Note: the PDK is modified. The flow below ran on IHP SG13G2 with a modified .lib file, in which the cells' delays, pin capacitances and power were randomly rescaled. The results are therefore not those of the original IHP SG13G2. The other PDK files (.lef, .gds, wire RC) are unchanged.

===== config.mk =====
export PLATFORM = ihp-sg13g2
export DESIGN_NAME = div_issue_unit_flat
export DESIGN_NICKNAME = d
export VERILOG_FILES = /design/src/rtl/div_issue_unit_if.sv /design/src/rtl/div_issue_unit.sv /design/src/flat_wrapper.sv
export SDC_FILE = /design/constraint.sdc
export NUM_CORES = 1
export LEC_CHECK = 0
export BUFFER_PORTS_ARGS = -buffer_cell sg13g2_buf_2
export CAP_MARGIN = 20
export CORE_UTILIZATION = 48
export DETAILED_ROUTE_END_ITERATION = 10
export LIB_FILES = /design/modified/sg13g2_stdcell_typ_1p20V_25C.lib
export PLACE_DENSITY = 0.93
export SYNTH_ARGS = -nofsm -noshare
export SYNTH_HDL_FRONTEND = slang
export SYNTH_SLANG_ARGS = --single-unit

===== constraint.sdc =====
create_clock -name clk -period 0.8 [get_ports clk]
set_clock_uncertainty 0.05 [all_clocks]
set_input_delay 0.08 -clock clk [delete_from_list [all_inputs] [get_ports clk]]
set_output_delay 0.08 -clock clk [all_outputs]
set_load 0.05 [all_outputs]

===== src/rtl/div_issue_unit_if.sv =====
// Issue, divider and writeback signals of the divide issue unit.
// The slave modport is the unit itself; the master modport is its environment.
`ifndef WORD_WIDTH
`define WORD_WIDTH 32
`endif
`ifndef DIV_OP_DIV
`define DIV_OP_DIV 3'b100
`endif
`ifndef DIV_OP_DIVU
`define DIV_OP_DIVU 3'b101
`endif
`ifndef DIV_OP_REM
`define DIV_OP_REM 3'b110
`endif
`ifndef DIV_OP_REMU
`define DIV_OP_REMU 3'b111
`endif

interface div_issue_unit_if #(
    parameter int TAG_WIDTH = 6,
    parameter int RD_WIDTH  = 5
);
    logic                   issue_valid;
    logic                   issue_ready;
    logic [2:0]             issue_op;
    logic [`WORD_WIDTH-1:0] issue_rs1_data;
    logic [`WORD_WIDTH-1:0] issue_rs2_data;
    logic [TAG_WIDTH-1:0]   issue_tag;
    logic [RD_WIDTH-1:0]    issue_rd;
    logic                   flush;
    logic                   div_start;
    logic [2:0]             div_opcode;
    logic [`WORD_WIDTH-1:0] div_divident;
    logic [`WORD_WIDTH-1:0] div_divisor;
    logic [`WORD_WIDTH-1:0] div_quotient;
    logic [`WORD_WIDTH-1:0] div_remainder;
    logic                   div_finish;
    logic                   wb_valid;
    logic                   wb_ready;
    logic [TAG_WIDTH-1:0]   wb_tag;
    logic [RD_WIDTH-1:0]    wb_rd;
    logic [`WORD_WIDTH-1:0] wb_data;

    modport slave (
        input  issue_valid, issue_op, issue_rs1_data, issue_rs2_data, issue_tag, issue_rd,
        input  flush, div_quotient, div_remainder, div_finish, wb_ready,
        output issue_ready, div_start, div_opcode, div_divident, div_divisor,
        output wb_valid, wb_tag, wb_rd, wb_data
    );

    modport master (
        output issue_valid, issue_op, issue_rs1_data, issue_rs2_data, issue_tag, issue_rd,
        output flush, div_quotient, div_remainder, div_finish, wb_ready,
        input  issue_ready, div_start, div_opcode, div_divident, div_divisor,
        input  wb_valid, wb_tag, wb_rd, wb_data
    );
endinterface


===== src/rtl/div_issue_unit.sv =====
// Front-end and result buffer for the iterative divider: accepts one op,
// pulses the divider start, and holds the quotient/remainder for writeback.
`ifndef WORD_WIDTH
`define WORD_WIDTH 32
`endif
`ifndef DIV_OP_DIV
`define DIV_OP_DIV 3'b100
`endif
`ifndef DIV_OP_DIVU
`define DIV_OP_DIVU 3'b101
`endif
`ifndef DIV_OP_REM
`define DIV_OP_REM 3'b110
`endif
`ifndef DIV_OP_REMU
`define DIV_OP_REMU 3'b111
`endif

module div_issue_unit #(
    parameter int TAG_WIDTH = 6,
    parameter int RD_WIDTH  = 5
) (
    input logic             clk,
    input logic             rst_n,
    div_issue_unit_if.slave bus
);
    typedef enum logic [2:0] {
        S_IDLE,
        S_START,
        S_BUSY,
        S_DONE,
        S_DRAIN
    } state_e;

    state_e                 state_q, state_d;
    logic [`WORD_WIDTH-1:0] rs1_q, rs1_d;
    logic [`WORD_WIDTH-1:0] rs2_q, rs2_d;
    logic [`WORD_WIDTH-1:0] wb_data_q, wb_data_d;
    logic [TAG_WIDTH-1:0]   tag_q, tag_d;
    logic [RD_WIDTH-1:0]    rd_q, rd_d;
    logic [2:0]             opcode_q, opcode_d;
    logic                   rem_q, rem_d;
    logic                   supported_q, supported_d;

    logic                   issue_ready;
    logic                   accept;
    logic                   op_rem;
    logic                   op_unsigned;
    logic                   op_supported;
    logic [`WORD_WIDTH-1:0] div_result;

    always_comb begin
        op_rem       = (bus.issue_op == `DIV_OP_REM)  || (bus.issue_op == `DIV_OP_REMU);
        op_unsigned  = (bus.issue_op == `DIV_OP_DIVU) || (bus.issue_op == `DIV_OP_REMU);
        op_supported = (bus.issue_op == `DIV_OP_DIV)  || (bus.issue_op == `DIV_OP_DIVU) || op_rem;
    end

    // Ready is held low during reset so nothing is offered before the unit is live.
    assign issue_ready = rst_n && !bus.flush &&
                         ((state_q == S_IDLE) || ((state_q == S_DONE) && bus.wb_ready));
    assign accept      = bus.issue_valid && issue_ready;
    assign div_result  = rem_q ? bus.div_remainder : bus.div_quotient;

    always_comb begin
        // NOTE: every _d starts from its _q so no branch can leave a latch behind.
        state_d     = state_q;
        rs1_d       = rs1_q;
        rs2_d       = rs2_q;
        wb_data_d   = wb_data_q;
        tag_d       = tag_q;
        rd_d        = rd_q;
        opcode_d    = opcode_q;
        rem_d       = rem_q;
        supported_d = supported_q;

        if (accept) begin
            rs1_d       = bus.issue_rs1_data;
            rs2_d       = bus.issue_rs2_data;
            tag_d       = bus.issue_tag;
            rd_d        = bus.issue_rd;
            rem_d       = op_rem;
            supported_d = op_supported;
            opcode_d    = op_unsigned ? `DIV_OP_DIVU : `DIV_OP_DIV;
        end

        case (state_q)
            S_IDLE: begin
                if (accept) state_d = S_START;
            end
            S_START: begin
                if (bus.flush) begin
                    state_d = S_IDLE;
                end else if (!supported_q) begin
                    wb_data_d = '0;
                    state_d   = S_DONE;
                end else if (bus.div_finish) begin
                    wb_data_d = div_result;
                    state_d   = S_DONE;
                end else begin
                    state_d = S_BUSY;
                end
            end
            S_BUSY: begin
                if (bus.flush) begin
                    state_d = S_DRAIN;
                end else if (bus.div_finish) begin
                    wb_data_d = div_result;
                    state_d   = S_DONE;
                end
            end
            S_DONE: begin
                if (bus.flush)         state_d = S_IDLE;
                else if (bus.wb_ready) state_d = accept ? S_START : S_IDLE;
            end
            S_DRAIN: begin
                // The divider cannot be cancelled; its completion is the only way out.
                if (bus.div_finish) state_d = S_IDLE;
            end
            default: state_d = S_IDLE;
        endcase
    end

    always_ff @(posedge clk or negedge rst_n) begin
        if (!rst_n) begin
            state_q     <= S_IDLE;
            rs1_q       <= '0;
            rs2_q       <= '0;
            wb_data_q   <= '0;
            tag_q       <= '0;
            rd_q        <= '0;
            opcode_q    <= '0;
            rem_q       <= 1'b0;
            supported_q <= 1'b0;
        end else begin
            // NOTE: non-blocking updates so every flop samples pre-edge values.
            state_q     <= state_d;
            rs1_q       <= rs1_d;
            rs2_q       <= rs2_d;
            wb_data_q   <= wb_data_d;
            tag_q       <= tag_d;
            rd_q        <= rd_d;
            opcode_q    <= opcode_d;
            rem_q       <= rem_d;
            supported_q <= supported_d;
        end
    end

    assign bus.issue_ready  = issue_ready;
    assign bus.div_start    = (state_q == S_START) && supported_q && !bus.flush;
    assign bus.div_opcode   = opcode_q;
    assign bus.div_divident = rs1_q;
    assign bus.div_divisor  = rs2_q;
    assign bus.wb_valid     = (state_q == S_DONE);
    assign bus.wb_tag       = tag_q;
    assign bus.wb_rd        = rd_q;
    assign bus.wb_data      = wb_data_q;
endmodule

===== src/flat_wrapper.sv =====
// flat-port wrapper written by rule: the top's interface ports become plain ports
module div_issue_unit_flat 
#(
    parameter int TAG_WIDTH = 6,
    parameter int RD_WIDTH  = 5
)
  (clk, rst_n, bus_issue_valid, bus_issue_op, bus_issue_rs1_data, bus_issue_rs2_data, bus_issue_tag, bus_issue_rd, bus_flush, bus_div_quotient, bus_div_remainder, bus_div_finish, bus_wb_ready, bus_issue_ready, bus_div_start, bus_div_opcode, bus_div_divident, bus_div_divisor, bus_wb_valid, bus_wb_tag, bus_wb_rd, bus_wb_data);
  div_issue_unit_if #(.TAG_WIDTH(TAG_WIDTH), .RD_WIDTH(RD_WIDTH)) bus_i ();
  input logic clk;
  input logic rst_n;
  input wire logic [$bits(bus_i.issue_valid)-1:0] bus_issue_valid;
  input wire logic [$bits(bus_i.issue_op)-1:0] bus_issue_op;
  input wire logic [$bits(bus_i.issue_rs1_data)-1:0] bus_issue_rs1_data;
  input wire logic [$bits(bus_i.issue_rs2_data)-1:0] bus_issue_rs2_data;
  input wire logic [$bits(bus_i.issue_tag)-1:0] bus_issue_tag;
  input wire logic [$bits(bus_i.issue_rd)-1:0] bus_issue_rd;
  input wire logic [$bits(bus_i.flush)-1:0] bus_flush;
  input wire logic [$bits(bus_i.div_quotient)-1:0] bus_div_quotient;
  input wire logic [$bits(bus_i.div_remainder)-1:0] bus_div_remainder;
  input wire logic [$bits(bus_i.div_finish)-1:0] bus_div_finish;
  input wire logic [$bits(bus_i.wb_ready)-1:0] bus_wb_ready;
  output wire logic [$bits(bus_i.issue_ready)-1:0] bus_issue_ready;
  output wire logic [$bits(bus_i.div_start)-1:0] bus_div_start;
  output wire logic [$bits(bus_i.div_opcode)-1:0] bus_div_opcode;
  output wire logic [$bits(bus_i.div_divident)-1:0] bus_div_divident;
  output wire logic [$bits(bus_i.div_divisor)-1:0] bus_div_divisor;
  output wire logic [$bits(bus_i.wb_valid)-1:0] bus_wb_valid;
  output wire logic [$bits(bus_i.wb_tag)-1:0] bus_wb_tag;
  output wire logic [$bits(bus_i.wb_rd)-1:0] bus_wb_rd;
  output wire logic [$bits(bus_i.wb_data)-1:0] bus_wb_data;
  assign bus_i.issue_valid = bus_issue_valid;
  assign bus_i.issue_op = bus_issue_op;
  assign bus_i.issue_rs1_data = bus_issue_rs1_data;
  assign bus_i.issue_rs2_data = bus_issue_rs2_data;
  assign bus_i.issue_tag = bus_issue_tag;
  assign bus_i.issue_rd = bus_issue_rd;
  assign bus_i.flush = bus_flush;
  assign bus_i.div_quotient = bus_div_quotient;
  assign bus_i.div_remainder = bus_div_remainder;
  assign bus_i.div_finish = bus_div_finish;
  assign bus_i.wb_ready = bus_wb_ready;
  assign bus_issue_ready = bus_i.issue_ready;
  assign bus_div_start = bus_i.div_start;
  assign bus_div_opcode = bus_i.div_opcode;
  assign bus_div_divident = bus_i.div_divident;
  assign bus_div_divisor = bus_i.div_divisor;
  assign bus_wb_valid = bus_i.wb_valid;
  assign bus_wb_tag = bus_i.wb_tag;
  assign bus_wb_rd = bus_i.wb_rd;
  assign bus_wb_data = bus_i.wb_data;
  div_issue_unit #(.TAG_WIDTH(TAG_WIDTH), .RD_WIDTH(RD_WIDTH)) u_core (.clk(clk), .rst_n(rst_n), .bus(bus_i));
endmodule

===== ihp-sg13g2_excerpts/config.mk =====
# Excerpt of ihp-sg13g2/config.mk
# A value set with ?= is a default, which the design's own settings replace.
export DONT_USE_CELLS += \
sg13g2_lgcp_1 \
sg13g2_sighold \
sg13g2_slgcp_1 \
sg13g2_dfrbp_2
export IO_PLACER_V ?= Metal2
export IO_PLACER_H ?= Metal3
export MIN_ROUTING_LAYER    ?= Metal2
export MAX_ROUTING_LAYER    ?= Metal5

===== ihp-sg13g2_excerpts/tech.lef =====
# Excerpt of ihp-sg13g2/lef/sg13g2_tech.lef
LAYER Metal2
  TYPE ROUTING ;
  DIRECTION VERTICAL ;
  PITCH 0.48 ;
  WIDTH 0.20 ;
END Metal2
LAYER Metal3
  TYPE ROUTING ;
  DIRECTION HORIZONTAL ;
  PITCH 0.42 ;
  WIDTH 0.20 ;
END Metal3
LAYER Metal4
  TYPE ROUTING ;
  DIRECTION VERTICAL ;
  PITCH 0.48 ;
  WIDTH 0.20 ;
END Metal4
LAYER Metal5
  TYPE ROUTING ;
  DIRECTION HORIZONTAL ;
  PITCH 0.42 ;
  WIDTH 0.20 ;
END Metal5
# Excerpt of ihp-sg13g2/lef/sg13g2_stdcell.lef
SITE CoreSite
  CLASS CORE ;
  SIZE 0.48 BY 3.78 ;
END CoreSite

===== ihp-sg13g2_excerpts/setRC.tcl =====
# Excerpt of ihp-sg13g2/setRC.tcl
# kohm/um and pF/um, for estimates until the routed wires are extracted.
set_layer_rc -layer Metal2 -resistance 2.53519E-03 -capacitance 1.69121E-04
set_layer_rc -layer Metal3 -resistance 1.54329E-03 -capacitance 1.82832E-04
set_layer_rc -layer Metal4 -resistance 6.31424E-04 -capacitance 1.66454E-04
set_layer_rc -layer Metal5 -resistance 6.84051E-04 -capacitance 8.57431E-05
set_wire_rc -signal -resistance 2.07259E-03 -capacitance 1.73072E-04
set_wire_rc -clock -resistance 2.48603E-03 -capacitance 1.44812E-04

===== ihp-sg13g2_excerpts/modified/cells.lib =====
/* Modified .lib (not the original IHP SG13G2 values) */
/* An excerpt, not the whole library; the values are the modified ones that the flow read. It holds,
   for a selection of cell families, the type with the most total area after synthesis of run 1. It
   also covers part of the worst setup path after synthesis of run 1. Delay tables are given for
   some arcs of that path, cut to the rows and columns near its slews and loads. Where several
   tables fit an arc's edges, the slowest sets its delay; tables that set no delay on this path are
   left out. Further tables are examples, with their first few index points only. Other cells,
   attributes and tables are omitted. */
/* /design/modified/sg13g2_stdcell_typ_1p20V_25C.lib (modified) */
library (sg13g2_stdcell_typ_1p20V_25C) {
  delay_model : table_lookup;
  capacitive_load_unit (1,pf);
  leakage_power_unit : "1pW";
  time_unit : "1ns";
  voltage_unit : "1V";
  nom_voltage : 1.2;
  power_lut_template (POWER_7x7ds1) {
    variable_1 : input_transition_time;
    variable_2 : total_output_net_capacitance;
  }
  lu_table_template (TIMING_DELAY_7x7ds1) {
    variable_1 : input_net_transition;
    variable_2 : total_output_net_capacitance;
  }
  power_lut_template (passive_POWER_7x1ds1) {
    variable_1 : input_transition_time;
  }
  cell (sg13g2_a21oi_1) {
    area : 9.072;
    cell_leakage_power : 117.911;
    pin (Y) {
      direction : "output";
      function : "!((A1*A2)+B1)";
      timing () {
        related_pin : "A1";
        timing_sense : negative_unate;
        timing_type : combinational;
        cell_rise (TIMING_DELAY_7x7ds1) {
          index_1 ("0.0186, 0.0966");
          index_2 ("0.001, 0.0234, 0.039");
          values ( \
            "0.0243933, 0.0929256, 0.139743", \
            "0.0377769, 0.109804, 0.156842" \
          );
        }
      }
    }
    pin (A1) {
      direction : "input";
      capacitance : 0.00283308;
    }
    pin (A2) {
      direction : "input";
      capacitance : 0.00286652;
    }
    pin (B1) {
      direction : "input";
      capacitance : 0.00270559;
    }
  }
  cell (sg13g2_and2_1) {
    area : 9.072;
    cell_leakage_power : 155.499;
    pin (X) {
      direction : "output";
      function : "(A*B)";
      timing () {
        related_pin : "A";
        timing_sense : positive_unate;
        timing_type : combinational;
        cell_rise (TIMING_DELAY_7x7ds1) {
          index_1 ("0.0186, 0.0966, 0.174");
          index_2 ("0.001, 0.0234, 0.039");
          values ( \
            "0.0364636, 0.0742951, 0.0983318", \
            "0.054168, 0.0925348, 0.11653", \
            "0.065786, 0.104607, 0.128726" \
          );
        }
      }
    }
    pin (A) {
      direction : "input";
      capacitance : 0.00221203;
    }
    pin (B) {
      direction : "input";
      capacitance : 0.00220642;
    }
  }
  cell (sg13g2_buf_16) {
    area : 45.36;
    cell_leakage_power : 1426.95;
    pin (X) {
      direction : "output";
      function : "A";
      timing () {
        related_pin : "A";
        timing_sense : positive_unate;
        timing_type : combinational;
        cell_fall (TIMING_DELAY_7x7ds1) {
          index_1 ("0.0186, 0.0966");
          index_2 ("0.001, 0.3744, 0.624");
          values ( \
            "0.0315614, 0.06478, 0.082656", \
            "0.0500785, 0.083944, 0.101776" \
          );
        }
      }
      internal_power () {
        related_pin : "A";
        rise_power (POWER_7x7ds1) {
          index_1 ("0.0186, 0.0966, 0.174");
          index_2 ("0.001, 0.3744");
          values ( \
            "0.0417511, 0.046462", \
            "0.0410945, 0.0443644", \
            "0.0417633, 0.0436477" \
          );
        }
      }
    }
    pin (A) {
      direction : "input";
      capacitance : 0.0112529;
    }
  }
  cell (sg13g2_buf_4) {
    area : 14.5152;
    pin (X) {
      direction : "output";
      function : "A";
      timing () {
        related_pin : "A";
        timing_sense : positive_unate;
        timing_type : combinational;
        cell_fall (TIMING_DELAY_7x7ds1) {
          index_1 ("0.0186, 0.0966");
          index_2 ("0.001, 0.0936, 0.156");
          values ( \
            "0.0312223, 0.063323, 0.0810295", \
            "0.0499226, 0.0825275, 0.100312" \
          );
        }
      }
    }
    pin (A) {
      direction : "input";
      capacitance : 0.00244342;
    }
  }
  cell (sg13g2_buf_8) {
    area : 23.5872;
    pin (X) {
      direction : "output";
      function : "A";
      timing () {
        related_pin : "A";
        timing_sense : positive_unate;
        timing_type : combinational;
        cell_rise (TIMING_DELAY_7x7ds1) {
          index_1 ("0.0186, 0.0966, 0.174");
          index_2 ("0.001, 0.1872, 0.312");
          values ( \
            "0.0279352, 0.0643555, 0.086289", \
            "0.0468392, 0.0838475, 0.105706", \
            "0.059138, 0.097128, 0.11894" \
          );
        }
      }
    }
    pin (A) {
      direction : "input";
      capacitance : 0.00565341;
    }
  }
  cell (sg13g2_dfrbpq_1) {
    area : 48.9888;
    cell_leakage_power : 612.619;
    pin (Q) {
      direction : "output";
      function : "IQ";
      timing () {
        related_pin : "CLK";
        timing_sense : non_unate;
        timing_type : rising_edge;
        cell_rise (TIMING_DELAY_7x7ds1) {
          index_1 ("0.0186, 0.0966");
          index_2 ("0.001, 0.0234");
          values ( \
            "0.0953503, 0.135149", \
            "0.118269, 0.158418" \
          );
        }
      }
    }
    pin (CLK) {
      direction : "input";
      capacitance : 0.00274198;
      internal_power () {
        rise_power (passive_POWER_7x1ds1) {
          index_1 ("0.0186, 0.0966");
          values ( \
            "0.0082851, 0.00799537" \
          );
        }
      }
    }
    pin (D) {
      direction : "input";
      capacitance : 0.00140542;
    }
    pin (RESET_B) {
      direction : "input";
      capacitance : 0.00503579;
    }
    ff (IQ,IQN) {
      clear : "RESET_B'";
      clocked_on : "CLK";
      next_state : "D";
    }
  }
  cell (sg13g2_inv_1) {
    area : 5.4432;
    cell_leakage_power : 64.2633;
    pin (Y) {
      direction : "output";
      function : "!(A)";
      timing () {
        related_pin : "A";
        timing_sense : negative_unate;
        timing_type : combinational;
        cell_rise (TIMING_DELAY_7x7ds1) {
          index_1 ("0.0186, 0.0966");
          index_2 ("0.001, 0.0234");
          values ( \
            "0.0117219, 0.0483912", \
            "0.022705, 0.072606" \
          );
        }
      }
    }
    pin (A) {
      direction : "input";
      capacitance : 0.00223661;
    }
  }
  cell (sg13g2_mux2_1) {
    area : 18.144;
    cell_leakage_power : 290.68;
    pin (X) {
      direction : "output";
      function : "(!S*A0)+(S*A1)";
      timing () {
        related_pin : "S";
        timing_sense : negative_unate;
        timing_type : combinational;
        when : "(A0 * !A1)";
        cell_rise (TIMING_DELAY_7x7ds1) {
          index_1 ("0.0186, 0.0966, 0.174");
          index_2 ("0.001, 0.0234, 0.039");
          values ( \
            "0.100539, 0.160779, 0.198784", \
            "0.129511, 0.189842, 0.227858", \
            "0.147529, 0.207837, 0.245785" \
          );
        }
      }
      internal_power () {
        related_pin : "S";
        rise_power (POWER_7x7ds1) {
          index_1 ("0.0186, 0.0966");
          index_2 ("0.001, 0.0234, 0.039");
          values ( \
            "0.00490146, 0.00510698, 0.00512183", \
            "0.00485213, 0.00504723, 0.00507877" \
          );
        }
      }
    }
    pin (A0) {
      direction : "input";
      capacitance : 0.0025303;
    }
    pin (A1) {
      direction : "input";
      capacitance : 0.002625;
    }
    pin (S) {
      direction : "input";
      capacitance : 0.00459578;
    }
  }
  cell (sg13g2_nand3_1) {
    area : 9.072;
    cell_leakage_power : 136.008;
    pin (Y) {
      direction : "output";
      function : "!(A*B*C)";
      timing () {
        related_pin : "B";
        timing_sense : negative_unate;
        timing_type : combinational;
        cell_fall (TIMING_DELAY_7x7ds1) {
          index_1 ("0.0186, 0.0966");
          index_2 ("0.001, 0.0234");
          values ( \
            "0.0383867, 0.135823", \
            "0.0570966, 0.160607" \
          );
        }
      }
    }
    pin (A) {
      direction : "input";
      capacitance : 0.00195824;
    }
    pin (B) {
      direction : "input";
      capacitance : 0.00204645;
    }
    pin (C) {
      direction : "input";
      capacitance : 0.00202584;
    }
  }
  cell (sg13g2_nor2_1) {
    area : 7.2576;
    cell_leakage_power : 62.1926;
    pin (Y) {
      direction : "output";
      function : "!(A+B)";
      timing () {
        related_pin : "A";
        timing_sense : negative_unate;
        timing_type : combinational;
        cell_rise (TIMING_DELAY_7x7ds1) {
          index_1 ("0.0186, 0.0966, 0.174");
          index_2 ("0.001, 0.0234");
          values ( \
            "0.0285246, 0.117584", \
            "0.0446152, 0.138747", \
            "0.0533582, 0.157213" \
          );
        }
      }
    }
    pin (A) {
      direction : "input";
      capacitance : 0.00209807;
    }
    pin (B) {
      direction : "input";
      capacitance : 0.00201415;
    }
  }
  cell (sg13g2_o21ai_1) {
    area : 9.072;
    cell_leakage_power : 173.497;
    pin (Y) {
      direction : "output";
      function : "!((A1+A2)*B1)";
      timing () {
        related_pin : "B1";
        timing_sense : negative_unate;
        timing_type : combinational;
        when : "(!A1 * A2)";
        cell_rise (TIMING_DELAY_7x7ds1) {
          index_1 ("0.0186, 0.0966");
          index_2 ("0.001, 0.0234, 0.039");
          values ( \
            "0.0165131, 0.0654337, 0.0983751", \
            "0.031495, 0.0927713, 0.126429" \
          );
        }
      }
    }
    pin (A1) {
      direction : "input";
      capacitance : 0.00232637;
    }
    pin (A2) {
      direction : "input";
      capacitance : 0.00230501;
    }
    pin (B1) {
      direction : "input";
      capacitance : 0.00221464;
    }
  }
  cell (sg13g2_or2_1) {
    area : 9.072;
    cell_leakage_power : 148.215;
    pin (X) {
      direction : "output";
      function : "(A+B)";
      timing () {
        related_pin : "A";
        timing_sense : positive_unate;
        timing_type : combinational;
        cell_rise (TIMING_DELAY_7x7ds1) {
          index_1 ("0.0186, 0.0966, 0.174");
          index_2 ("0.001, 0.0234");
          values ( \
            "0.0298744, 0.0648407", \
            "0.0495711, 0.0848148", \
            "0.0622734, 0.0979779" \
          );
        }
      }
    }
    pin (A) {
      direction : "input";
      capacitance : 0.00229594;
    }
    pin (B) {
      direction : "input";
      capacitance : 0.00213632;
    }
  }
  cell (sg13g2_tielo) {
    area : 7.2576;
    cell_leakage_power : 84.4581;
    pin (L_LO) {
      direction : "output";
      function : "0";
    }
  }
}

Results with the modified .lib:
# The excerpt's cells in the synthesized netlist of run 1
[synth_cell_usage] lib_cell="dfrbpq_1" n=114 area_um2=5584.7
[synth_cell_usage] lib_cell="mux2_1" n=110 area_um2=1995.8
[synth_cell_usage] lib_cell="buf_16" n=8 area_um2=362.9
[synth_cell_usage] lib_cell="o21ai_1" n=36 area_um2=326.6
[synth_cell_usage] lib_cell="nand3_1" n=33 area_um2=299.4
[synth_cell_usage] lib_cell="inv_1" n=32 area_um2=174.2
[synth_cell_usage] lib_cell="buf_8" n=2 area_um2=47.2
[synth_cell_usage] lib_cell="nor2_1" n=4 area_um2=29.0
[synth_cell_usage] lib_cell="and2_1" n=3 area_um2=27.2
[synth_cell_usage] lib_cell="a21oi_1" n=2 area_um2=18.1
[synth_cell_usage] lib_cell="buf_4" n=1 area_um2=14.5
[synth_cell_usage] lib_cell="or2_1" n=1 area_um2=9.1
[synth_cell_usage] lib_cell="tielo" n=1 area_um2=7.3
[synth_cell_usage] lib_cell="types not in the excerpt (10)" n=33 area_um2=290.3
[synth_cell_usage] lib_cell="total" n=380 area_um2=9186.3

# Worst setup path after synthesis of run 1, arc by arc
# Ideal clock, no wire load.
[synth_path_start] path_type="register to register" launch_clk_at_ns=0.0000
[synth_arcs] lib_cell="dfrbpq_1" pins="CLK to Q" edge_in_out="rise to rise" input_transition_ns=0.0000 output_load_pF=0.0058 cell_delay_ns=0.0983 out_arrival_ns=0.0983
[synth_arcs] lib_cell="buf_8" pins="A to X" edge_in_out="rise to rise" input_transition_ns=0.0216 output_load_pF=0.0195 cell_delay_ns=0.0323 out_arrival_ns=0.1306
[synth_arcs] lib_cell="nand3_1" pins="B to Y" edge_in_out="rise to fall" input_transition_ns=0.0117 output_load_pF=0.0022 cell_delay_ns=0.0417 out_arrival_ns=0.1723
[synth_arcs] lib_cell="o21ai_1" pins="B1 to Y" edge_in_out="fall to rise" input_transition_ns=0.0304 output_load_pF=0.0064 cell_delay_ns=0.0311 out_arrival_ns=0.2034
[synth_arcs] lib_cell="nand4_1" pins="C to Y" edge_in_out="rise to fall" input_transition_ns=0.0624 output_load_pF=0.0023 cell_delay_ns=0.0752 out_arrival_ns=0.2786
[synth_arcs] lib_cell="buf_4" pins="A to X" edge_in_out="fall to fall" input_transition_ns=0.0488 output_load_pF=0.0885 cell_delay_ns=0.0690 out_arrival_ns=0.3475
[synth_arcs] lib_cell="buf_16" pins="A to X" edge_in_out="fall to fall" input_transition_ns=0.0401 output_load_pF=0.0455 cell_delay_ns=0.0407 out_arrival_ns=0.3882
[synth_arcs] lib_cell="mux2_1" pins="S to X" edge_in_out="fall to rise" input_transition_ns=0.0126 output_load_pF=0.0014 cell_delay_ns=0.0994 out_arrival_ns=0.4876
[synth_capture] t_arrival_ns=0.4876 required_time_ns=0.6780 slack_ns=0.1905

Results with the modified .lib:
==> run_results.csv, run 1 <==
group,metric,value,unit
run_status,status,"complete, but fails checks",
run_status,failed_checks,"fanout limit",
die,die_area,0.0300,mm2
worst_setup_path,path_delay_family,"buffers and inverters",
die,core.rowCount,36,
clocking,clk_latency,0.16,ns
sta,relSlewSlack,95.3,%
global_routing,grt_pass1_wl,36900,um
sta,drv_fanout,1,
sta,maxSlewViolCount,0,
finish,finalNonFillerCells,807,
synth,synth_area,0.00919,mm2
sta,hold-worst-slack,0.0216,ns
worst_setup_path,r2r_start,"u_core.state_q[0]",
global_routing,antenna_found_initial,0,
worst_setup_path,r2r_cells,7,
synth,synthCells,380,
sta,grt_setup_unrepaired,"no",
finish,filler_cell_count,750,
worst_setup_path,crit_type,"reg -> reg",
hold_path,hold_path_depth,4,
routing,ant_nets,0,
synth,synth.net_count,528,
sta,finalHoldViolCount,0,
routing,route.detailed.drc,0,
sta,fmax,1.36,GHz
finish,multiInputGateArea,0.00288,mm2
sta,worst_pin_slew,0.118,ns
sta,setup-tns-final,0,ns
clocking,clk_pin_slew,0.02,ns
placed_design,dp_cells,668,
synth,synth.top_cell.area_share,60.8,%
routing,wl_metal4,777,um
clocking,cts_sinks,114,
global_routing,grt.total_usage,11.0,%
finish,drive_gt1_share,40.8,%
hold_path,hold_end,"u_core.state_q[1]",
routing,wirelength,24800,um
power,vdd_drop_max,17.4,mV
worst_setup_path,start_kind,"register",
clocking,cts_root_buffer,"buf_4",
worst_setup_path,crit_top_cell,"buf_1",
power,p_leak,0.586,uW
synth,yosysWarnings,1,
finish,seq_area,0.00558,mm2
placed_design,gp_congestion,0.590,
job,cap_violations,0,
synth,ys_seq_area_share,60.8,%
die,die_h,173,um
finish,finalNetCount,943,
clocking,h-tree-depth,5,
die,coreArea,0.0187,mm2
power,p_per_area,1620,mW/mm2
placed_design,dp_slack,0.0624,ns
synth,yosys.area.top_type,"dfrbpq_1",
sta,period_share,92.0,%
worst_setup_path,critPathSlowestCell,"mux2_1",
die,nWellTaps,0,
worst_setup_path,crit_path_end_kind,"register",
die,dieWidth,173,um
worst_setup_path,cp_slowest_stage_delay,0.13,ns
synth,synth.distinct_cells,23,
placed_design,dpl.hpwl,17500,um
die,ios,261,
global_routing,grt_pass1_vias,4760,
finish,n_antenna_cell,0,
hold_path,hold_start,"bus_wb_ready",
routing,wl_per_cell,30.7,um
worst_setup_path,r2r_slack,0.06,ns
synth,avgSynthCellArea,24.2,um2
worst_setup_path,cp.arrival,0.77,ns
clocking,cts_tree,"done",
sta,setup_viol,0,
clocking,clk_path_buf_depth,3,
clocking,cts_buffers,49,
hold_path,hold_path.class,"in -> reg",
routing,via_per_inst,5.52,
sta,final.min_clock_period,0.736,ns
routing,vias,4452,
worst_setup_path,critical_path.cell_chain,"nand3_1 -> o21ai_1 -> nand4_1 -> buf_1 -> buf_2 -> buf_1 -> mux2_1",
sta,setup_ws,0.0639,ns
global_routing,grt_max_degree,17,
die,initial_utilization,49.0,%
worst_setup_path,reg2reg_to,"u_core.bus.wb_rd[1]",
finish,area_growth,49.3,%
synth,synthTopCellsByArea,"dfrbpq_1 (61%), mux2_1 (22%), buf_16 (4.0%), o21ai_1 (3.6%), nand3_1 (3.3%)",
synth,ys_ff_latch,114,
routing,wl_metal3,9550,um
routing,wl_metal2,14500,um
worst_setup_path,cp_data_required_time,0.84,ns
global_routing,overflow,0,
placed_design,io_buffers,259,
routing,first_pass_iters,4,
routing,drt_iter0_drc,229,
worst_setup_path,worstPathMaxFanout,7,
worst_setup_path,crit_buf_inv,3,
clocking,cts_resized,0,
-- repair_timing --
item / 4_1_cts / 5_1_grt
setup buffers: 0 / 0
endpoints found under the hold margin: 71 / 5
hold buffers: 71 / 5
-- cell usage in the layout (no fill, tap or decap) --
cell type      count
buf_2            266
and3_1             2
a221oi_1           1
nor2_1             4
a22oi_1            1
nand2_1            2
nand4_1            1
inv_1             32
mux2_1           110
dlygate4sd3_1     76
a21oi_1            2
buf_4             47
tielo              1
and2_1             3
nand3_1           33
o21ai_1           36
nor2b_1            3
or2_1              1
dfrbpq_1         114
buf_8             16
nand3b_1           1
buf_1             49
nand2b_1           5
a21o_1             1
-- routing by layer --
metal | vias to the layer above | GRT usage (%) | share of wire (%)
Metal5 | - | 0 | 0.032
Metal1 | 2249 | - | -
Metal2 | 2099 | 30.9 | 58
Metal3 | 102 | 14.8 | 39
Metal4 | 2 | 0.0899 | 3.1
-- worst reg2reg max path, stage delays in order, from the launching register on --
cell      delay, ns
dfrbpq_1       0.11
nand3_1        0.05
o21ai_1        0.04
nand4_1        0.09
buf_1          0.07
buf_2          0.06
buf_1          0.07
mux2_1         0.13
-- area by class of cell --
class / count / area share [%]
repair buffers: 391 / 29.2
inverters: 32 / 1.27
tie cells: 1 / 0.0529
flip-flops and latches: 114 / 40.7
multi-input cells: 206 / 21.0
clock buffers: 63 / 7.73
-- kinds of logic (layout without fill, tap and decap cells) --
logic type	count (synthesis)	in the layout	synth area share (%)
buffers and inverters	59	486	7.78
other	1	1	0.0790
AND/OR/NAND/NOR	55	55	5.45
multiplexers	110	110	21.7
flip-flops	114	114	60.8
AO/OA/AOI/OAI	41	41	4.17
-- metrics by stage --
step / util (%) / instance area (um2) / power, uW
2_1_floorplan: - / 9190 / 15800
3_3_place_gp: 60.9 / 11400 / 18000
3_5_place_dp: 60.9 / 11400 / 18300
4_1_cts: 72.7 / 13600 / 22100
5_1_grt: 73.2 / 13700 / 23300
6_report: 73.2 / 13700 / 22200
-- synthesized netlist by cell type, drive strengths merged --
master  number
nor2         4
o21ai       36
nor2b        3
buf         27
and2         3
a22oi        1
mux2       110
nand2b       5
a21oi        2
tielo        1
or2          1
nand3b       1
a221oi       1
nand4        1
nand3       33
nand2        2
inv         32
and3         2
dfrbpq     114
a21o         1
-- how the worst max path moves through the flow --
stage / slack, ns / cells past startpoint / end / from
floorplan: 0.19 / 7 / u_core.bus.div_divident[0] / u_core.state_q[0]
global placement: 0.07 / 8 / u_core.bus.div_divisor[5] / bus_wb_ready
detailed placement: 0.06 / 8 / u_core.bus.div_divisor[5] / bus_wb_ready
CTS: 0.06 / 7 / u_core.bus.div_divisor[5] / u_core.state_q[0]
global route: 0.0004 / 7 / u_core.bus.div_divisor[5] / u_core.state_q[0]
finish: 0.06 / 7 / u_core.bus.wb_rd[1] / u_core.state_q[0]
-- registers in the layout, indices dropped and copies added (netlist names) --
register	flops
u_core.bus.div_divident	32
u_core.bus.div_divisor	32
u_core.bus.div_opcode	2
u_core.bus.wb_data	32
u_core.bus.wb_rd	5
u_core.bus.wb_tag	6
u_core.rem_q	1
u_core.state_q	3
u_core.supported_q	1
-- report_power, final --
group	switching, uW	internal (uW)	total [uW]
clock network	1630	2050	3680
logic	6710	2160	8870
registers	939	8720	9660
total	9280	12900	22200
Note: power is estimated with default switching activity, not from simulation.
==> inputs of run 2 (changes only) <==
--- a/config.mk
+++ b/config.mk
@@ -10,7 +10,8 @@
 export CORE_UTILIZATION = 48
 export DETAILED_ROUTE_END_ITERATION = 10
 export LIB_FILES = /design/modified/sg13g2_stdcell_typ_1p20V_25C.lib
-export PLACE_DENSITY = 0.93
+export PLACE_DENSITY = 0.85
+export SETUP_SLACK_MARGIN = 0.15
 export SYNTH_ARGS = -nofsm -noshare
 export SYNTH_HDL_FRONTEND = slang
 export SYNTH_SLANG_ARGS = --single-unit
Results with the modified .lib:
==> run 2 against run 1 <==
Effect of this change: the flow still finishes with violations (fanout limit); cell area rose by 7.1%; setup slack improved by 0.037 ns; non-clock buffer count rose by 38; first-iteration DRC count rose by 29%; sequential cell count did not move; critical endpoint is now u_core.bus.div_divident[21]; highest routed layer is now Metal4.
==> run_results.csv, run 2 (synthesis results as in run 1) <==
group,metric,value,unit
global_routing,grt_pass1_wl,38400,um
worst_setup_path,start_kind,"register",
sta,fmax,1.43,GHz
global_routing,grt_max_degree,17,
sta,relSlewSlack,95.3,%
job,cap_violations,0,
routing,wl_metal4,1170,um
finish,drive_gt1_share,44.5,%
routing,first_pass_iters,6,
routing,wirelength,27400,um
global_routing,antenna_found_initial,0,
clocking,h-tree-depth,5,
worst_setup_path,crit_top_cell,"buf_8",
worst_setup_path,worstPathMaxFanout,8,
clocking,cts_buffers,49,
sta,final.min_clock_period,0.699,ns
finish,layout_commonest_cell,"buf_2",
global_routing,grt.total_usage,11.5,%
power,p_leak,0.527,uW
sta,setup-tns-final,0,ns
worst_setup_path,r2r_start,"u_core.state_q[0]",
sta,finalHoldViolCount,0,
placed_design,gp_congestion,0.603,
worst_setup_path,setup.worst_path.start,"u_core.state_q[0]",
run_status,failed_checks,"fanout limit",
placed_design,dp_slack,0.0521,ns
routing,via_per_inst,5.55,
worst_setup_path,r2r_cells,8,
routing,drt_iter0_drc,295,
sta,period_share,87.4,%
finish,finish.utilization,78.4,%
routing,route.detailed.drc,0,
finish,final_cell_mix,"buf_2 (273), mux2_1 (110), dfrbpq_1 (110)",
finish,finalNetCount,981,
global_routing,grt_util_metal3,15.7,%
finish,n_antenna_cell,0,
placed_design,dp_cells,669,
worst_setup_path,critPathSlowestCell,"mux2_1",
run_status,status,"complete, but fails checks",
routing,vias,4687,
die,die_h,173,um
clocking,cts_sinks,114,
die,initial_utilization,49.0,%
placed_design,io_buffers,259,
routing,wl_per_cell,32.5,um
die,dieWidth,173,um
power,vdd_drop_max,13.8,mV
finish,area_growth,60.0,%
worst_setup_path,critical_path.cell_chain,"nand3_1 -> o21ai_1 -> nand4_1 -> buf_2 -> buf_8 -> buf_1 -> buf_8 -> mux2_1",
routing,wl_metal3,10300,um
sta,maxSlewViolCount,0,
worst_setup_path,cp.arrival,0.74,ns
worst_setup_path,cp_data_required_time,0.84,ns
hold_path,hold_start,"bus_div_finish",
global_routing,busiest_layer,"Metal2",
worst_setup_path,crit_path_end_kind,"register",
worst_setup_path,cp_slowest_stage_delay,0.12,ns
hold_path,hold_path_depth,4,
routing,ant_nets,0,
sta,setup_ws,0.101,ns
finish,finalNonFillerCells,845,
power,p_per_area,1560,mW/mm2
clocking,clk_pin_slew,0.02,ns
power,power,23000,uW
clocking,cts_tree,"done",
sta,drv_fanout,1,
worst_setup_path,crit_type,"reg -> reg",
die,coreArea,0.0187,mm2
global_routing,metal2_usage,31.3,%
placed_design,dpl.hpwl,17700,um
hold_path,hold_path.class,"in -> reg",
global_routing,overflow,0,
clocking,cts_root_buffer,"buf_4",
sta,worst_pin_slew,0.119,ns
die,core.rowCount,36,
routing,wl_metal2,16000,um
clocking,clk_path_buf_depth,3,
sta,setup_viol,0,
die,ios,261,
die,die_area,0.0300,mm2
sta,grt_setup_unrepaired,"yes",
clocking,clk_latency,0.17,ns
global_routing,grt_pass1_vias,4850,
global_routing,use_metal4,1.12,%
die,nWellTaps,0,
==> run 2: cell types whose count changed in the layout (fill, tap and decap cells not counted), sizes merged <==
cell	before	now
dlygate4sd3	76	77
buf	378	415
==> run 2: path summary, 6_finish.rpt <==
kind	slack, ns	endpoint
max in group asynchronous	0.38	u_core.bus.wb_data[20]
min in group asynchronous	0.05	u_core.bus.div_divident[7]
max reg2reg	0.10	u_core.bus.div_divident[21]
min reg2reg	0.12	u_core.bus.wb_data[8]
min	0.03	u_core.state_q[0]
max	0.10	u_core.bus.div_divident[21]
==> run 2: stage by stage <==
step	hold slack [ns]	instance area, um2
after floorplan	0.0892	9190
after global placement	0.113	11400
after detailed placement	0.115	11400
after CTS	0.0000874	13900
after global routing	0.0218	14700
final	0.0252	14700
==> run 2: final cells by class <==
| cell class | instances | area, um2 |
|---|---|---|
| timing repair buffer | 429 | 4960 |
| clock buffer | 63 | 1060 |
| inverter | 32 | 174 |
| fill | 667 | 4050 |
| tie | 1 | 7.26 |
| multi-input combinational | 206 | 2910 |
| sequential | 114 | 5590 |
==> run 2: worst max-delay path, delay by kind of cell, from the launching register on <==
kind                   cells  cell delay (ns)
buffers and inverters      4             0.17
AOI/OAI and AO/OA          1             0.04
muxes                      1             0.12
DFF                        1             0.11
and+or+nand+nor            2             0.14
==> run 2: what timing repair did <==
action	CTS	global route
setup buffers	7	29
hold buffers	76	1
gates resized for setup	28	71
setup endpoints to repair	93	110
pin swaps	2	12
endpoints found under the hold margin	76	1
==> run 2: metal layers <==
layer   vias up  part of all wire [%]
Metal5        -                     0
Metal4        0                   4.2
Metal3      146                    38
Metal2     2214                    58
Metal1     2327                     -
==> run 2: power by group <==
group	switching [uW]	internal (uW)	total, uW
clock	1690	2040	3740
combinational	6920	2510	9430
sequential	1080	8730	9800
==> inputs of run 3 (changes only) <==
--- a/config.mk
+++ b/config.mk
@@ -5,13 +5,16 @@
 export SDC_FILE = /design/constraint.sdc
 export NUM_CORES = 1
 export LEC_CHECK = 0
+export ABC_AREA = 1
 export BUFFER_PORTS_ARGS = -buffer_cell sg13g2_buf_2
 export CAP_MARGIN = 20
-export CORE_UTILIZATION = 48
+export CORE_UTILIZATION = 50
+export CTS_CLUSTER_DIAMETER = 80
 export DETAILED_ROUTE_END_ITERATION = 10
 export LIB_FILES = /design/modified/sg13g2_stdcell_typ_1p20V_25C.lib
-export PLACE_DENSITY = 0.85
+export PLACE_DENSITY = 0.86
 export SETUP_SLACK_MARGIN = 0.15
+export SLEW_MARGIN = 10
 export SYNTH_ARGS = -nofsm -noshare
 export SYNTH_HDL_FRONTEND = slang
 export SYNTH_SLANG_ARGS = --single-unit
Results with the modified .lib:
==> run 3 against run 2 <==
Effect of this change: the run still ends with fanout limit unresolved; synthesized area rose by 12%; via count is 35% higher; count of clock-buffer cells in the layout stayed put; sequential share of layout area shrank 4.2 points; non-clock buffer count rose by 19; fmax increased by 3.1%; clock power grew 57%; register-to-register slack better by 0.02 ns.
==> run_results.csv, run 3 <==
group,metric,value,unit
run_status,status,"complete, but fails checks",
run_status,failed_checks,"fanout limit",
sta,period_share,84.8,%
sta,worst_pin_slew,0.145,ns
synth,avgSynthCellArea,16.5,um2
routing,first_pass_iters,4,
sta,fmax,1.47,GHz
die,initial_utilization,51.4,%
die,die_area,0.0318,mm2
sta,setup_viol,0,
clocking,clk_path_buf_depth,3,
synth,synth.net_count,772,
worst_setup_path,crit_top_cell,"buf_8",
worst_setup_path,crit_buf_inv,4,
finish,finalNetCount,1230,
synth,synthTopCellsByArea,"dfrbpq_1 (54%), a21oi_2 (10%), inv_1 (7.8%), nor2_1 (5.6%), a21oi_1 (3.5%)",
finish,layout_commonest_cell,"buf_2",
die,core.rowCount,37,
synth,synthFlopType,"dfrbpq_1",
global_routing,grt_pass1_vias,6031,
power,p_leak,0.516,uW
job,cap_violations,0,
synth,yosysWarnings,1,
finish,seq_area,0.00559,mm2
placed_design,dpl.hpwl,19300,um
finish,final_cell_mix,"buf_2 (272), inv_1 (146), dfrbpq_1 (111)",
clocking,clk_pin_slew,0.01,ns
synth,ys_ff_latch,114,
routing,via_per_inst,5.78,
synth,synthCells,624,
worst_setup_path,crit_type,"reg -> reg",
global_routing,overflow,0,
worst_setup_path,path_delay_family,"simple AND/OR/NAND/NOR gates",
power,vdd_drop_max,40.8,mV
die,coreArea,0.0200,mm2
worst_setup_path,cp_data_required_time,0.81,ns
routing,wl_per_cell,32.0,um
clocking,cts_tree,"done",
global_routing,grt_max_degree,17,
global_routing,grt_pass1_wl,45300,um
finish,drive_gt1_share,47.7,%
routing,drt_iter0_drc,574,
synth,yosysMostFrequentCell,"inv_1",
die,ios,261,
synth,ys_seq_area_share,54.3,%
placed_design,gp_congestion,0.608,
power,p_per_area,1590,mW/mm2
global_routing,grt.total_usage,12.8,%
sta,final.min_clock_period,0.678,ns
finish,area_growth,60.7,%
synth,synth.top_cell.area_share,54.3,%
die,die_h,178,um
worst_setup_path,critical_path.cell_chain,"inv_4 -> nor2_2 -> nand3_1 -> a21oi_2 -> nand2_2 -> buf_8 -> buf_4 -> buf_8 -> nor2_1 -> a21oi_1",
clocking,cts_sinks,114,
clocking,h-tree-depth,5,
global_routing,antenna_found_initial,0,
worst_setup_path,start_kind,"register",
routing,wirelength,35000,um
die,dieWidth,178,um
worst_setup_path,crit_path_end_kind,"register",
worst_setup_path,cp_slowest_stage_delay,0.11,ns
die,nWellTaps,0,
worst_setup_path,critPathSlowestCell,"dfrbpq_2",
sta,finalHoldViolCount,0,
worst_setup_path,cp.arrival,0.69,ns
finish,finalNonFillerCells,1094,
sta,drv_fanout,1,
sta,maxSlewViolCount,0,
placed_design,io_buffers,259,
worst_setup_path,r2r_slack,0.12,ns
placed_design,dp_cells,925,
clocking,cts_buffers,49,
sta,relSlewSlack,94.2,%
clocking,cts_root_buffer,"buf_8",
routing,route.detailed.drc,0,
synth,synth_area,0.0103,mm2
sta,setup-tns-final,0,ns
synth,yosys.area.top_type,"dfrbpq_1",
synth,synth.distinct_cells,23,
finish,multiInputGateArea,0.00338,mm2
routing,vias,6324,
hold_path,hold_path.class,"in -> reg",
sta,grt_setup_unrepaired,"yes",
worst_setup_path,worstPathMaxFanout,8,
finish,n_antenna_cell,0,
synth,synthTopCellsByCount,"inv_1 (147), dfrbpq_1 (114), nor2_1 (79), a21oi_2 (72), nand2_1 (43)",
routing,ant_nets,0,
clocking,clk_latency,0.14,ns
finish,filler_cell_count,605,
==> run 3: cell types whose count changed in the layout (fill, tap and decap cells not counted), moves of 18 or more <==
cell     before  now
nand2_1       1   35
a21oi_2       1   73
nand3_1      33    3
nor2_2        2   60
a21oi_1       1   39
inv_1        32  146
mux2_1      110    0
buf_4        50   28
a22oi_1       1   32
buf_8        31   49
nor2_1        2   21
==> run 3: timing repair <==
item                                    in CTS  in global routing
hold buffers                                78                  0
endpoints found under the setup margin      75                114
pin swaps                                    3                 33
gates resized for setup                     20                143
endpoints found under the hold margin       78                  0
setup buffers                                8                 20
==> run 3: final timing paths <==
check                                       start  cells after the start                           to
max                             u_core.state_q[1]                     10   u_core.bus.div_divisor[18]
min reg2reg                u_core.bus.wb_data[18]                      2       u_core.bus.wb_data[18]
min in group asynchronous                   rst_n                      2   u_core.bus.div_divisor[20]
max in group asynchronous                   rst_n                      4  u_core.bus.div_divident[12]
max reg2reg                     u_core.state_q[1]                     10   u_core.bus.div_divisor[18]
min                                     bus_flush                      3            u_core.state_q[2]
==> run 3: logic make-up (layout without fill, tap and decap cells) <==
kind of cell / count (synthesis) / after routing / synth area share (%)
compound gates: 182 / 182 / 20.4
buf+inv: 191 / 661 / 15.1
flops: 114 / 114 / 54.3
other cells: 1 / 1 / 0.0706
simple gates: 136 / 136 / 10.0
==> run 3: worst register-to-register path, delay by kind of cell, from the launching register on <==
kind	cells	stage delay [ns]
AND/OR/NAND/NOR	4	0.21
buffers and inverters	4	0.16
flip-flops	1	0.11
AO/OA/AOI/OAI	2	0.08
==> run 3: per-stage QoR <==
stage	instance area (um2)	worst slack, ns	utilization (%)	hold slack (ns)	total power, uW
2_1_floorplan	10300	0.151	-	0.0887	16200
3_3_place_gp	12500	0.0908	62.6	0.104	18700
3_5_place_dp	12500	0.0682	62.6	0.106	18900
4_1_cts	15600	0.142	78.2	0.00875	24900
5_1_grt	16500	0.0718	82.6	-0.000196	27400
6_report	16500	0.122	82.6	0.00809	26300
==> run 3: layer usage <==
metal / share of wire (%) / up-vias / wire length, um / global-route usage, %
Metal5: 0.17 / - / 61 / 0
Metal4: 8.8 / 6 / 3060 / 0.894
Metal1: - / 2977 / - / -
Metal2: 50 / 2975 / 17500 / 33.3
Metal3: 41 / 366 / 14300 / 18.7
==> run 3: layout make-up <==
| cell class | count | area share [%] |
|---|---|---|
| clock buffers | 63 | 10.3 |
| multi-input cells | 318 | 20.4 |
| flip-flops and latches | 114 | 33.8 |
| inverters | 150 | 5.03 |
| repair buffers | 448 | 30.3 |
| tie cells | 1 | 0.0439 |
==> run 3: power breakdown <==
group	switching (uW)	internal (uW)	total [uW]
registers	1060	8620	9680
clock network	2120	3730	5860
logic	8340	2450	10800
